## src/rtl/bus_demux.sv

```systemverilog
// ---------------------------------------------------------------------------
// bus_demux
//
// External-side bus interface for the tt_um_6502 pins. It reassembles the
// time-multiplexed 6502 address and data pins into one 16-bit bus cycle per
// CPU cycle, runs a req/ack handshake toward memory or a peripheral, and
// returns read data for the CPU data-input pins.
//
// High CPU phase : addr_mux_in carries A[15:8], data_mux_in carries write
//                  data, and data_oe_in == 8'hFF marks a write.
// Low CPU phase  : addr_mux_in carries A[7:0].
// On the next rising phase transition, the captured cycle is committed to
// the bus.
//
// Parameters
//   TIMEOUT    ack wait limit in clk cycles (1..255)
//   FILL_BYTE  read data returned when a cycle times out (6502 NOP)
//
// Ports
//   clk, rst_n          clock, asynchronous active-low reset
//   cpu_phase           CPU phase level (1 = high phase), sync to clk
//   addr_mux_in         CPU uo_out pins
//   data_mux_in         CPU uio_out pins
//   data_oe_in          CPU uio_oe pins
//   mem_addr/wdata/we   registered bus cycle, stable while mem_req = 1
//   mem_req             request, held until ack or timeout
//   mem_ack, mem_rdata  single-clk acknowledge with read data
//   cpu_rdata           last completed read data (FILL_BYTE on timeout)
//   bus_err             one-clk pulse when a cycle times out
//   overrun             sticky flag: a CPU cycle was dropped
//   rd_count, wr_count  (BUS_STATS_EN only) saturating acked read/write counts
//
// Optional feature: define BUS_STATS_EN to add rd_count and wr_count.
// ---------------------------------------------------------------------------
module bus_demux #(
    parameter int         TIMEOUT   = 8,
    parameter logic [7:0] FILL_BYTE = 8'hEA
) (
    input  logic        clk,
    input  logic        rst_n,
    input  logic        cpu_phase,
    input  logic [7:0]  addr_mux_in,
    input  logic [7:0]  data_mux_in,
    input  logic [7:0]  data_oe_in,
    output logic [15:0] mem_addr,
    output logic [7:0]  mem_wdata,
    output logic        mem_we,
    output logic        mem_req,
    input  logic        mem_ack,
    input  logic [7:0]  mem_rdata,
    output logic [7:0]  cpu_rdata,
    output logic        bus_err,
    output logic        overrun
`ifdef BUS_STATS_EN
    ,
    output logic [15:0] rd_count,
    output logic [15:0] wr_count
`endif
);

    localparam logic ST_IDLE = 1'b0;
    localparam logic ST_REQ  = 1'b1;

    // Last counter value before the cycle is abandoned.
    localparam logic [7:0] TO_LAST = 8'(TIMEOUT - 1);

    // Phase capture registers
    logic [7:0]  hi_byte_q,   hi_byte_d;
    logic [7:0]  lo_byte_q,   lo_byte_d;
    logic [7:0]  wbyte_q,     wbyte_d;
    logic        wr_flag_q,   wr_flag_d;
    logic        hi_valid_q,  hi_valid_d;
    logic        phase_q,     phase_d;

    // Bus cycle registers
    logic        state_q,     state_d;
    logic [7:0]  cnt_q,       cnt_d;
    logic [15:0] mem_addr_q,  mem_addr_d;
    logic [7:0]  mem_wdata_q, mem_wdata_d;
    logic        mem_we_q,    mem_we_d;
    logic [7:0]  cpu_rdata_q, cpu_rdata_d;
    logic        bus_err_q,   bus_err_d;
    logic        overrun_q,   overrun_d;

    logic        commit;

`ifdef BUS_STATS_EN
    logic [15:0] rd_count_q, rd_count_d;
    logic [15:0] wr_count_q, wr_count_d;
`endif

    always_comb begin
        hi_byte_d   = hi_byte_q;
        lo_byte_d   = lo_byte_q;
        wbyte_d     = wbyte_q;
        wr_flag_d   = wr_flag_q;
        hi_valid_d  = hi_valid_q;
        phase_d     = cpu_phase;
        state_d     = state_q;
        cnt_d       = cnt_q;
        mem_addr_d  = mem_addr_q;
        mem_wdata_d = mem_wdata_q;
        mem_we_d    = mem_we_q;
        cpu_rdata_d = cpu_rdata_q;
        bus_err_d   = 1'b0;
        overrun_d   = overrun_q;
`ifdef BUS_STATS_EN
        rd_count_d  = rd_count_q;
        wr_count_d  = wr_count_q;
`endif

        // A commit uses the bytes captured before this clk, so the new high
        // phase can be captured in the same clk without disturbing it.
        commit = cpu_phase && !phase_q && hi_valid_q;

        // The last sample of each phase wins.
        if (cpu_phase) begin
            hi_byte_d  = addr_mux_in;
            wbyte_d    = data_mux_in;
            wr_flag_d  = (data_oe_in == 8'hFF);
            hi_valid_d = 1'b1;
        end else begin
            lo_byte_d  = addr_mux_in;
        end

        case (state_q)
            ST_IDLE: begin
                // mem_ack is ignored here.
                if (commit) begin
                    state_d     = ST_REQ;
                    cnt_d       = 8'd0;
                    mem_addr_d  = {hi_byte_q, lo_byte_q};
                    mem_wdata_d = wbyte_q;
                    mem_we_d    = wr_flag_q;
                end
            end
            default: begin
                // There is no queue: a commit now drops that CPU cycle while
                // the outstanding request keeps its address and data.
                if (commit) begin
                    overrun_d = 1'b1;
                end
                // Ack takes priority over a timeout in the same clk.
                if (mem_ack) begin
                    state_d = ST_IDLE;
                    if (!mem_we_q) begin
                        cpu_rdata_d = mem_rdata;
                    end
`ifdef BUS_STATS_EN
                    if (!mem_we_q) begin
                        if (rd_count_q != 16'hFFFF) rd_count_d = rd_count_q + 16'd1;
                    end else begin
                        if (wr_count_q != 16'hFFFF) wr_count_d = wr_count_q + 16'd1;
                    end
`endif
                end else if (cnt_q == TO_LAST) begin
                    state_d   = ST_IDLE;
                    bus_err_d = 1'b1;
                    if (!mem_we_q) begin
                        cpu_rdata_d = FILL_BYTE;
                    end
                end else if (cnt_q != 8'hFF) begin
                    cnt_d = cnt_q + 8'd1;
                end
            end
        endcase
    end

    always_ff @(posedge clk or negedge rst_n) begin
        if (!rst_n) begin
            hi_byte_q   <= 8'h00;
            lo_byte_q   <= 8'h00;
            wbyte_q     <= 8'h00;
            wr_flag_q   <= 1'b0;
            hi_valid_q  <= 1'b0;
            phase_q     <= 1'b0;
            state_q     <= ST_IDLE;
            cnt_q       <= 8'h00;
            mem_addr_q  <= 16'h0000;
            mem_wdata_q <= 8'h00;
            mem_we_q    <= 1'b0;
            cpu_rdata_q <= FILL_BYTE;
            bus_err_q   <= 1'b0;
            overrun_q   <= 1'b0;
`ifdef BUS_STATS_EN
            rd_count_q  <= 16'h0000;
            wr_count_q  <= 16'h0000;
`endif
        end else begin
            hi_byte_q   <= hi_byte_d;
            lo_byte_q   <= lo_byte_d;
            wbyte_q     <= wbyte_d;
            wr_flag_q   <= wr_flag_d;
            hi_valid_q  <= hi_valid_d;
            phase_q     <= phase_d;
            state_q     <= state_d;
            cnt_q       <= cnt_d;
            mem_addr_q  <= mem_addr_d;
            mem_wdata_q <= mem_wdata_d;
            mem_we_q    <= mem_we_d;
            cpu_rdata_q <= cpu_rdata_d;
            bus_err_q   <= bus_err_d;
            overrun_q   <= overrun_d;
`ifdef BUS_STATS_EN
            rd_count_q  <= rd_count_d;
            wr_count_q  <= wr_count_d;
`endif
        end
    end

    // mem_req comes straight from the state flop, so reset drops it at once.
    assign mem_req   = (state_q == ST_REQ);
    assign mem_addr  = mem_addr_q;
    assign mem_wdata = mem_wdata_q;
    assign mem_we    = mem_we_q;
    assign cpu_rdata = cpu_rdata_q;
    assign bus_err   = bus_err_q;
    assign overrun   = overrun_q;
`ifdef BUS_STATS_EN
    assign rd_count  = rd_count_q;
    assign wr_count  = wr_count_q;
`endif

endmodule

```

## config.mk

```make
export PLATFORM = ihp-sg13g2
export DESIGN_NAME = bus_demux
export DESIGN_NICKNAME = d
export VERILOG_FILES = /design/src/rtl/bus_demux.sv
export SDC_FILE = /design/constraint.sdc
export NUM_CORES = 1
export LEC_CHECK = 0
export ABC_AREA = 0
export BUFFER_PORTS_ARGS = -buffer_cell sg13g2_buf_1
export CAP_MARGIN = 20
export CORE_MARGIN = 22
export CORE_UTILIZATION = 57
export DETAILED_ROUTE_END_ITERATION = 6
export GPL_TIMING_DRIVEN = 0
export MAX_ROUTING_LAYER = Metal4
export PLACE_DENSITY = 0.86
export SLEW_MARGIN = 40
export SYNTH_ARGS = -nofsm -noshare
export SYNTH_HDL_FRONTEND = slang
export SYNTH_SLANG_ARGS = --single-unit
```

## constraint.sdc

```tcl
create_clock -name clk -period 1.6 [get_ports clk]
set_input_delay 0.08 -clock clk [delete_from_list [all_inputs] [get_ports clk]]
set_output_delay 0.08 -clock clk [all_outputs]
set_load 0.005 [all_outputs]
```

==> impl_summary.txt, run 1 <==
----------------------------------------------------
[Synth]
  Post-synthesis mux area share ... 17.73%
  Syn Area/Cell ... 24.61 sq um
  Library cell occupying the most area in the post-synthesis netlist ... dfrbpq_1
  Yosys warns ... 1
  Synth cell types ... 22
  Synthesized netlist net count ... 248
  Cells after Synth ... 212
  Area fraction of the dominant cell type after synthesis ... 66.66%
  Largest family of logic cells by synthesized area ... multiplexers
  Synth Cell Area ... 5218 sq um
  XOR/XNOR share of the synthesized area ... 0%
  Simple-gate share of the synthesized area ... 6.989%
  Post-synthesis register bit count ... 71
  Largest cells by area after synthesis ... dfrbpq_1 67%, mux2_1 18%, o21ai_1 3.5%
  Compound-gate portion of the synthesized area ... 5.559%
  Part of the Yosys area used for sequential elements ... 66.66%

[Placed design]
  Final Wtd Congestion ... 0.7328
  Placed wire-length estimate ... 7550 microns
  Cell Count Post-Placement ... 301
  Port Buffers ... 71

[Route]
  Vias per std cell ... 5.855
  First-pass iteration count of the detailed router ... 4
  Detailed-route DRC error count ... 0
  Residual antenna-violating net count after detailed routing ... 0
  Metal4 wire length ... 173 microns
  DR vias ... 2061
  DRT Wirelength ... 10080 microns
  Metal3 WL ... 4287 microns
  Length of routed wiring on Metal2 ... 5619 microns
  Routed wire length per instance ... 28.64 microns
  Starting DRC count in detailed routing ... 85

[Min path]
  WHS Endpoint ... wr_flag_q
  Path class of the lowest-slack min-delay path ... in -> reg
  WHS Path Cells ... 4
  Worst hold path startpoint ... data_oe_in[2]

[Final layout]
  Most used cells in the layout excluding fill and tap cells ... 89 x buf_1, 71 x dfrbpq_1, 51 x mux2_1
  Diodes inserted ... 0
  Syn-to-layout area delta ... 28.76%
  Most common cell after layout, fill and taps aside ... buf_1
  # nets final ... 381
  Filler Cells Inserted ... 366
  Final instance count without filler cells ... 352
  Area used by sequential logic in the layout ... 3478 sq um
  Fraction of final layout cells sized beyond drive strength 1 ... 7.386%
  Area of the multi-input gates ... 1580 sq um
  Share of the core filled with cells in the final layout ... 74.43%

[STA]
  Maximum clock frequency ... 722.5 MHz
  RSZ-0062 raised after global routing ... no
  Max Slew Vio Count ... 0
  Transition time at the pin with the least slew margin ... 0.2628 ns
  Max_slew headroom ... 89.52%
  Ratio of final minimum period to clock period ... 86.51%
  Setup violation total in the final timing report ... 0
  Clock period minus final worst setup slack ... 1.384 ns
  Pins over their fanout limit ... 1
  Final number of hold-violating endpoints ... 0
  Worst Clk Skew ... 0.003357 ns

[Floorplanning]
  Die area ... 19510 sq um
  Inserted tap cell count ... 0
  Number of placed I/O pins ... 72
  Vertical extent of the die ... 139.7 microns
  Placeable core area ... 9027 sq um
  Chip width ... 139.7 microns
  Site row count ... 25
  Starting density of the core ... 57.81%

[GRT]
  Routing layer with the top usage in global route ... Metal2
  Pin count of the biggest net entering global routing ... 17
  Global-route total usage across every layer ... 10.17%
  Via count of the first global-routing pass ... 2227
  Metal4 layer usage reported by global route ... 0.02420%
  Overflow left after global routing ... 0
  Antenna violations before repair ... 0
  Global-route wire length before repair ... 15310 microns
  Global routing Metal2 resource utilization ... 19.09%
  Metal3 GRT Util ... 11.08%

[Clocking]
  Clock transition at the registers of the reported paths ... 0.03 ns
  H-tree levels ... 4
  Number of buffers added by the clock tree synthesis step ... 17
  Clock tree from TritonCTS ... built
  Clk root buf ... buf_4
  Clock insertion delay at the later pin of the skew report ... 0.33 ns
  Number of sinks driven by the clock tree ... 71
  Worst-case clock buffer depth ... 2

[Worst setup path]
  Launching point of the worst reg2reg path ... mem_req
  Startpoint type of the worst setup path ... flop
  Internal reg-to-reg setup slack ... 0.22 ns
  Sequence of cells on the critical path ... inv_1, nand2b_1, buf_4, buf_2, buf_4, buf_2, mux2_1
  Critical Path Sink Type ... flop
  Worst-path fanout max ... 8
  Startpoint-to-endpoint class of the critical path ... reg -> reg
  Required time of the critical path ... 1.81 ns
  Delay of the slowest cell on the worst path ... 0.25 ns
  Data arrival time of the critical path ... 1.59 ns
  Register-to-Register Path Depth ... 7
  Capture instance of the worst register-to-register path ... mem_wdata[1]
  Cell with the biggest individual delay on the critical path ... dfrbpq_1

[Power and ir drop]
  P per Cell Area ... 694.8 nW/um^2
  Maximum resistive drop on vdd ... 3.350 mV
  Static leakage power ... 0.1992 uW

[Run status]
  Status ... finished with violations
  Failing checks ... max-fanout violations

[Run]
  Number of max-capacitance violations reported ... 0

----------------------------------------------------
[registers in the layout (all words and copies together), names as in the netlist]
register / flops
phase_q: 1
hi_byte_q: 8
wbyte_q: 8
overrun: 1
mem_wdata: 8
mem_we: 1
cnt_q: 8
mem_req: 1
wr_flag_q: 1
lo_byte_q: 8
mem_addr: 16
bus_err: 1
hi_valid_q: 1
cpu_rdata: 8
[cell type report]
cell class	count	area share (%)
Buffer	7	1.323
Clock buffer	17	5.833
Clock inverter	9	0.7291
Inverter	13	1.053
Multi-Input combinational cell	121	23.52
Sequential cell	71	51.77
Timing Repair Buffer	114	15.77
[power breakdown]
part           internal, uW  total [uW]  switching (uW)
clock                   769        1240             471
combinational           295         537             243
sequential             2770        2890             124
total                  3830        4670             838
[per-stage QoR]
step	total power [uW]	TNS, ns	worst slack [ns]	instance area [sq um]	hold slack, ns
after floorplan	3152	0	0.5451	5218	0.1122
after global placement	3379	-22.39	-0.3265	5734	0.1953
after detailed placement	3418	-3.474	-0.2401	5864	0.1974
after CTS	4702	0	0.07058	6717	0.02066
after global routing	4824	0	0.1237	6719	0.03135
final	4668	0	0.2159	6719	0.02960
[what timing repair did]
action | in CTS | in global routing
gates cloned | 0 | 0
setup endpoints to repair | 15 | 3
setup buffers | 0 | 0
resized for setup | 2 | 1
hold buffers | 25 | 0
hold endpoints to repair | 33 | 0
[logic make-up (layout without fill, tap and decap cells)]
logic type	after synthesis	in the layout
DFF	71	71
muxes	51	51
and+or+nand+nor	40	40
AOI/OAI and AO/OA	30	30
buffers and inverters	20	160
[critical path, delay by kind of cell (launching register included)]
kind / cells / cell delay, ns
muxes: 1 / 0.20
and+or+nand+nor: 1 / 0.08
DFF: 1 / 0.25
buffers and inverters: 5 / 0.73
[routing by layer]
metal / up-vias / share of wire [%]
Metal4: 0 / 1.7
Metal2: 961 / 56
Metal1: 1070 / -
Metal5: - / 0
Metal3: 30 / 43
[how the worst max path moves through the flow]
stage / startpoint / cells past startpoint / end / slack, ns
2_1_floorplan: cnt_q[5] / 5 / cnt_q[2] / 0.55
3_3_place_gp: rst_n / 1 / lo_byte_q[2] / -0.33
3_5_place_dp: cpu_phase / 10 / mem_wdata[1] / -0.24
4_1_cts: mem_req / 7 / mem_wdata[1] / 0.07
5_1_grt: mem_req / 7 / mem_addr[1] / 0.12
6_report: mem_req / 7 / mem_wdata[1] / 0.22
[synth_stat cells]
master    instances
or2_1             1
nand3b_1          1
dfrbpq_1         71
nand3_1           3
nand2b_1          4
o21ai_1          20
nor4_2            1
and2_1            2
a22oi_1           6
nand2_1          12
mux2_1           51
nor3_1            2
buf_4             3
nor2_1            8
buf_8             1
nand4_1           2
a21oi_1           2
and3_1            3
buf_1             3
and4_2            1
a21o_1            2
inv_1            13
Note: power is estimated with default switching activity, not from simulation.
==> run 2, diff against run 1 <==
--- a/config.mk
+++ b/config.mk
@@ -5,15 +5,16 @@
 export SDC_FILE = /design/constraint.sdc
 export NUM_CORES = 1
 export LEC_CHECK = 0
-export ABC_AREA = 0
+export ABC_AREA = 1
 export BUFFER_PORTS_ARGS = -buffer_cell sg13g2_buf_1
 export CAP_MARGIN = 20
+export CORE_ASPECT_RATIO = 0.7
 export CORE_MARGIN = 22
-export CORE_UTILIZATION = 57
+export CORE_UTILIZATION = 42
 export DETAILED_ROUTE_END_ITERATION = 6
 export GPL_TIMING_DRIVEN = 0
 export MAX_ROUTING_LAYER = Metal4
-export PLACE_DENSITY = 0.86
+export PLACE_DENSITY = 0.66
 export SLEW_MARGIN = 40
 export SYNTH_ARGS = -nofsm -noshare
 export SYNTH_HDL_FRONTEND = slang
==> run 2 against run 1 <==
The flow still finishes with violations (max-fanout violations). Area after synthesis increased by 2.8%. Register-to-register slack got worse by 0.06 ns. Sequential cell count unchanged. Via count increased by 19%. Die area increased by 27%. Highest routed layer unchanged.
==> impl_summary.txt, run 2 <==
----------------------------------------------------
[STA]
  Max_slew headroom ... 90.35%
  Maximum clock frequency ... 690.7 MHz
  RSZ-0062 raised after global routing ... no
  Setup violation total in the final timing report ... 0
  Final number of hold-violating endpoints ... 0
  Ratio of final minimum period to clock period ... 90.49%
  Worst Clk Skew ... 0.005967 ns
  Max Slew Vio Count ... 0
  Crit path setup slack, layout ... 0.1522 ns
  Clock period minus final worst setup slack ... 1.448 ns
  Transition time at the pin with the least slew margin ... 0.2420 ns
  Pins over their fanout limit ... 1

[Clocking]
  Clock transition at the registers of the reported paths ... 0.03 ns
  Clk root buf ... buf_4
  Clock tree from TritonCTS ... built
  Number of buffers added by the clock tree synthesis step ... 17
  Number of sinks driven by the clock tree ... 71
  Clock insertion delay at the later pin of the skew report ... 0.33 ns
  Setup Fix Bufs, Post-CTS ... 0
  Worst-case clock buffer depth ... 2
  H-tree levels ... 4

[Final layout]
  Diodes inserted ... 0
  Most common cell after layout, fill and taps aside ... buf_1
  # nets final ... 477
  Syn-to-layout area delta ... 29.73%
  Fraction of final layout cells sized beyond drive strength 1 ... 6.027%
  Final instance count without filler cells ... 448
  Number of flip-flops under the largest register name ... 16
  Most used cells in the layout excluding fill and tap cells ... 107 x buf_1, 71 x dfrbpq_1, 66 x nand2_1
  Share of the core filled with cells in the final layout ... 56.88%

[Route]
  Vias per std cell ... 5.462
  Residual antenna-violating net count after detailed routing ... 0
  Routed wire length per instance ... 24.55 microns
  First-pass iteration count of the detailed router ... 4
  Detailed-route DRC error count ... 0
  Starting DRC count in detailed routing ... 111
  DRT Wirelength ... 11000 microns
  DR vias ... 2447

[Worst setup path]
  Data arrival time of the critical path ... 1.66 ns
  Required time of the critical path ... 1.81 ns
  Startpoint-to-endpoint class of the critical path ... reg -> reg
  Launching point of the worst reg2reg path ... mem_req
  Startpoint type of the worst setup path ... flop
  Critical Path Sink Type ... flop
  Register-to-Register Path Depth ... 9
  Capture instance of the worst register-to-register path ... mem_addr[4]
  Internal reg-to-reg setup slack ... 0.15 ns
  Worst-path fanout max ... 8

[Power and ir drop]
  P per Cell Area ... 635.8 nW/um^2
  Maximum resistive drop on vdd ... 6.363 mV
  Total power ... 4426 uW
  Static leakage power ... 0.3766 uW

[Synth]
  Largest cells by area after synthesis ... dfrbpq_1 65%, nand2_1 8.9%, o21ai_1 7.3%
  Area fraction of the dominant cell type after synthesis ... 64.83%
  Synth Cell Area ... 5365 sq um
  Compound-gate portion of the synthesized area ... 8.015%
  Largest family of logic cells by synthesized area ... simple AND/OR/NAND/NOR gates
  Cells after Synth ... 297
  Primary flip-flop cell chosen by synthesis mapping ... dfrbpq_1
  Library cell occupying the most area in the post-synthesis netlist ... dfrbpq_1
  Simple-gate share of the synthesized area ... 17.65%
  Cell with the most instances after synthesis ... dfrbpq_1
  Yosys warns ... 1
  Synth cell types ... 19
  Synthesized netlist net count ... 333
  Post-synthesis register bit count ... 71
  XOR/XNOR share of the synthesized area ... 0%
  Synth top cells by count ... 71 x dfrbpq_1, 66 x nand2_1, 43 x o21ai_1
  Syn Area/Cell ... 18.06 sq um
  Post-synthesis mux area share ... 3.382%
  Part of the Yosys area used for sequential elements ... 64.83%

[GRT]
  Antenna violations before repair ... 0
  Global-route total usage across every layer ... 8.445%
  Overflow left after global routing ... 0
  Pin count of the biggest net entering global routing ... 17
  Via count of the first global-routing pass ... 2622
  Global-route wire length before repair ... 17050 microns

[Min path]
  Path class of the lowest-slack min-delay path ... in -> reg
  Worst hold path startpoint ... mem_ack
  WHS Path Cells ... 4
  WHS Endpoint ... cpu_rdata[1]

[Floorplanning]
  Die area ... 24810 sq um
  Placeable core area ... 12240 sq um
  Site row count ... 24
  Chip width ... 179.1 microns
  Starting density of the core ... 43.85%
  Inserted tap cell count ... 0
  Number of placed I/O pins ... 72
  Vertical extent of the die ... 138.6 microns

[Placed design]
  Placed wire-length estimate ... 8295 microns
  Port Buffers ... 71
  Final Wtd Congestion ... 0.6418
  Cell Count Post-Placement ... 395
  Pre-CTS worst setup slack ... -0.05181 ns

[Run status]
  Failing checks ... max-fanout violations
  Status ... finished with violations

[Run]
  Number of max-capacitance violations reported ... 0

----------------------------------------------------
-- run 2: how the worst max path moves through the flow --
stage,from,to,slack [ns],depth (start not counted)
floorplan,cnt_q[0],cnt_q[0],0.61,7
global placement,rst_n,cpu_rdata[2],-0.44,1
detailed placement,cpu_phase,mem_addr[13],-0.05,11
CTS,mem_req,mem_addr[4],0.04,9
global route,mem_req,cnt_q[0],0.003,10
finish,mem_req,mem_addr[4],0.15,9
-- run 2: layout make-up --
class,count,area (sq um)
plain buffers,14,125.2
clock buffers,17,391.9
clock inverters,9,48.99
fillers,648,5276
inverters,37,203.2
multi-input cells,175,1559
flip-flops and latches,71,3478
repair buffers,125,1154
-- run 2: per-stage QoR --
stage	hold slack [ns]	cell area, sq um	setup TNS [ns]
2_1_floorplan	0.1122	5365	0
4_1_cts	0.04167	6958	0
5_1_grt	0.03628	6960	0
3_3_place_gp	0.1797	5880	-30.03
3_5_place_dp	0.1818	6076	-0.7101
6_report	0.04596	6960	0
-- run 2: per-layer routing --
layer	part of all wire (%)	global-route usage [%]	wire [microns]	up-vias
Metal1	-	-	-	1307
Metal2	53	14.88	5869	1113
Metal3	46	10.03	5042	27
Metal4	0.81	0	89	0
Metal5	0	-	0	-
-- run 2: critical path, stage by stage, from the launching register on --
cell and delay (ns):
dfrbpq_1 0.20, inv_1 0.06, buf_1 0.10, buf_1 0.16, nand2_1 0.07, buf_4 0.11
buf_2 0.14, buf_2 0.12, buf_1 0.18, mux2_1 0.20
-- run 2: repair_timing --
item	4_1_cts	5_1_grt
hold buffers	27	0
hold endpoints to repair	34	0
setup endpoints to repair	0	24
gates resized for setup	0	1
-- run 2: power by group --
part	switching [uW]	total (uW)	internal, uW
logic	225	426	201
clock network	486	1260	770
registers	68.2	2740	2680
total	779	4430	3650
-- run 2: cells by family after synthesis --
logic type,count (synthesis)
and+or+nand+nor,118
DFF,71
buffers and inverters,51
AOI/OAI and AO/OA,47
muxes,10
==> run 3, diff against run 2 <==
--- a/config.mk
+++ b/config.mk
@@ -8,13 +8,14 @@
 export ABC_AREA = 1
 export BUFFER_PORTS_ARGS = -buffer_cell sg13g2_buf_1
 export CAP_MARGIN = 20
-export CORE_ASPECT_RATIO = 0.7
-export CORE_MARGIN = 22
+export CORE_ASPECT_RATIO = 1.2
+export CORE_MARGIN = 24
 export CORE_UTILIZATION = 42
 export DETAILED_ROUTE_END_ITERATION = 6
 export GPL_TIMING_DRIVEN = 0
 export MAX_ROUTING_LAYER = Metal4
 export PLACE_DENSITY = 0.66
+export SKIP_CTS_REPAIR_TIMING = 1
 export SLEW_MARGIN = 40
 export SYNTH_ARGS = -nofsm -noshare
 export SYNTH_HDL_FRONTEND = slang
==> run 3 against run 2 <==
The flow still finishes with violations (max-fanout violations). Setup slack improved by 0.030 ns. Non-clock buffer count increased by 1. Combinational power about the same. Via count about the same. First-iteration DRC count decreased by 32%. Clock power about the same. Sequential cell count unchanged. Maximum frequency increased by 2.1%.
==> impl_summary.txt, run 3 (same netlist as run 2, synthesis figures left out) <==
----------------------------------------------------
[Run status]
  Status ... finished with violations
  Failing checks ... max-fanout violations

[Floorplanning]
  Chip width ... 151.2 microns
  Vertical extent of the die ... 171.8 microns
  Inserted tap cell count ... 0
  Placeable core area ... 12430 sq um
  Number of placed I/O pins ... 72
  Site row count ... 32
  Die area ... 25970 sq um
  Starting density of the core ... 43.18%

[STA]
  Maximum clock frequency ... 705.2 MHz
  Pins over their fanout limit ... 1
  Setup violation total in the final timing report ... 0
  Hold Worst Slack ... 0.03058 ns
  Max Slew Vio Count ... 0
  Crit path setup slack, layout ... 0.1819 ns
  Final number of hold-violating endpoints ... 0
  Worst Clk Skew ... 0.004449 ns
  Ratio of final minimum period to clock period ... 88.63%
  Clock period minus final worst setup slack ... 1.418 ns
  Max_slew headroom ... 90.51%
  Total Neg Setup Slack ... 0 ns
  Transition time at the pin with the least slew margin ... 0.2381 ns
  RSZ-0062 raised after global routing ... no

[Min path]
  Path class of the lowest-slack min-delay path ... in -> reg
  Worst hold path startpoint ... mem_ack
  WHS Endpoint ... cpu_rdata[0]
  WHS Path Cells ... 4

[Final layout]
  Fraction of final layout cells sized beyond drive strength 1 ... 6.236%
  Share of the core filled with cells in the final layout ... 56.09%
  # nets final ... 478
  Most used cells in the layout excluding fill and tap cells ... 107 x buf_1, 71 x dfrbpq_1, 66 x nand2_1
  Number of flip-flops under the largest register name ... 16
  Syn-to-layout area delta ... 29.90%
  Diodes inserted ... 0
  Filler Cells Inserted ... 674
  Area used by sequential logic in the layout ... 3478 sq um
  Area of the multi-input gates ... 1559 sq um
  Most common cell after layout, fill and taps aside ... buf_1

[Run]
  Number of max-capacitance violations reported ... 0

[Route]
  DR vias ... 2445
  Routed wire length per instance ... 24.38 microns
  Residual antenna-violating net count after detailed routing ... 0
  Detailed-route DRC error count ... 0
  Vias per std cell ... 5.445
  DRT Wirelength ... 10950 microns
  Starting DRC count in detailed routing ... 76
  First-pass iteration count of the detailed router ... 4

[GRT]
  Pin count of the biggest net entering global routing ... 17
  Antenna violations before repair ... 0
  Global-route total usage across every layer ... 8.217%
  Global-route wire length before repair ... 16540 microns
  Overflow left after global routing ... 0
  Via count of the first global-routing pass ... 2516

[Power and ir drop]
  P per Cell Area ... 634.7 nW/um^2
  Maximum resistive drop on vdd ... 5.457 mV
  Total power ... 4423 uW
  Static leakage power ... 0.3838 uW

[Clocking]
  Number of buffers added by the clock tree synthesis step ... 17
  Worst-case clock buffer depth ... 2
  Clock transition at the registers of the reported paths ... 0.03 ns
  Clock tree from TritonCTS ... built
  Number of sinks driven by the clock tree ... 71
  H-tree levels ... 4
  Clock insertion delay at the later pin of the skew report ... 0.33 ns
  Clk root buf ... buf_4

[Worst setup path]
  Startpoint-to-endpoint class of the critical path ... reg -> reg
  Cell with the biggest individual delay on the critical path ... dfrbpq_1
  Most Frequent Cell on Critical Path ... buf_1
  Delay of the slowest cell on the worst path ... 0.19 ns
  Sequence of cells on the critical path ... inv_1, buf_1, buf_1, nand2_1, buf_4, buf_2, buf_1, buf_1, o21ai_1
  Worst-path fanout max ... 8
  Register-to-Register Path Depth ... 9
  Data arrival time of the critical path ... 1.61 ns
  Setup crit start ... mem_req
  Internal reg-to-reg setup slack ... 0.18 ns
  Required time of the critical path ... 1.80 ns
  Critical Path Sink Type ... flop
  Startpoint type of the worst setup path ... flop
  Launching point of the worst reg2reg path ... mem_req
  Capture instance of the worst register-to-register path ... mem_wdata[3]

[Placed design]
  Port Buffers ... 71
  Pre-CTS worst setup slack ... -0.008777 ns
  Final Wtd Congestion ... 0.6634
  Placed wire-length estimate ... 8371 microns

----------------------------------------------------
==> run 3: changes by cell type in the layout (fill, tap and decap cells not counted) <==
| cell | before | now |
|---|---|---|
| buf_2 | 2 | 3 |
==> run 3: how the worst max path moves through the flow <==
| stage | to | slack (ns) | cells after the start |
|---|---|---|---|
| 6_report | mem_wdata[3] | 0.18 | 9 |
| 5_1_grt | mem_wdata[6] | 0.0001 | 9 |
| 4_1_cts | mem_addr[9] | 0.07 | 10 |
| 3_5_place_dp | mem_wdata[0] | -0.009 | 11 |
| 3_3_place_gp | wbyte_q[6] | -0.42 | 1 |
| 2_1_floorplan | cnt_q[0] | 0.61 | 7 |
==> run 3: metrics by stage <==
stage	cells	cell area (sq um)
final	449	6969
after global routing	449	6969
after CTS	422	6525
after detailed placement	396	6084
after global placement	368	5880
after floorplan	297	5365
==> run 3: layout make-up <==
| class | instances | share of cell area (%) |
|---|---|---|
| repair buffers | 126 | 16.69 |
| clock buffers | 17 | 5.624 |
| multi-input cells | 175 | 22.36 |
| plain buffers | 14 | 1.796 |
| clock inverters | 9 | 0.7029 |
| flip-flops and latches | 71 | 49.91 |
| inverters | 37 | 2.916 |
==> run 3: critical path: cells and delay by family (launching register included) <==
family / cells / cell delay, ns
buffers and inverters: 7 / 0.88
AND/OR/NAND/NOR: 1 / 0.09
flip-flops: 1 / 0.19
AO/OA/AOI/OAI: 1 / 0.13
==> run 3: where the power goes <==
group	total, uW	switching, uW	internal [uW]
registers	2740	68.0	2680
clock network	1250	481	769
logic	428	226	202
==> run 3: per-layer routing <==
metal | up-vias | routed length, microns | global-route usage (%)
Metal1 | 1314 | - | -
Metal2 | 1102 | 5850 | 14.76
Metal3 | 29 | 4943 | 9.505
Metal4 | 0 | 152 | 0.01785
Metal5 | - | 0 | -
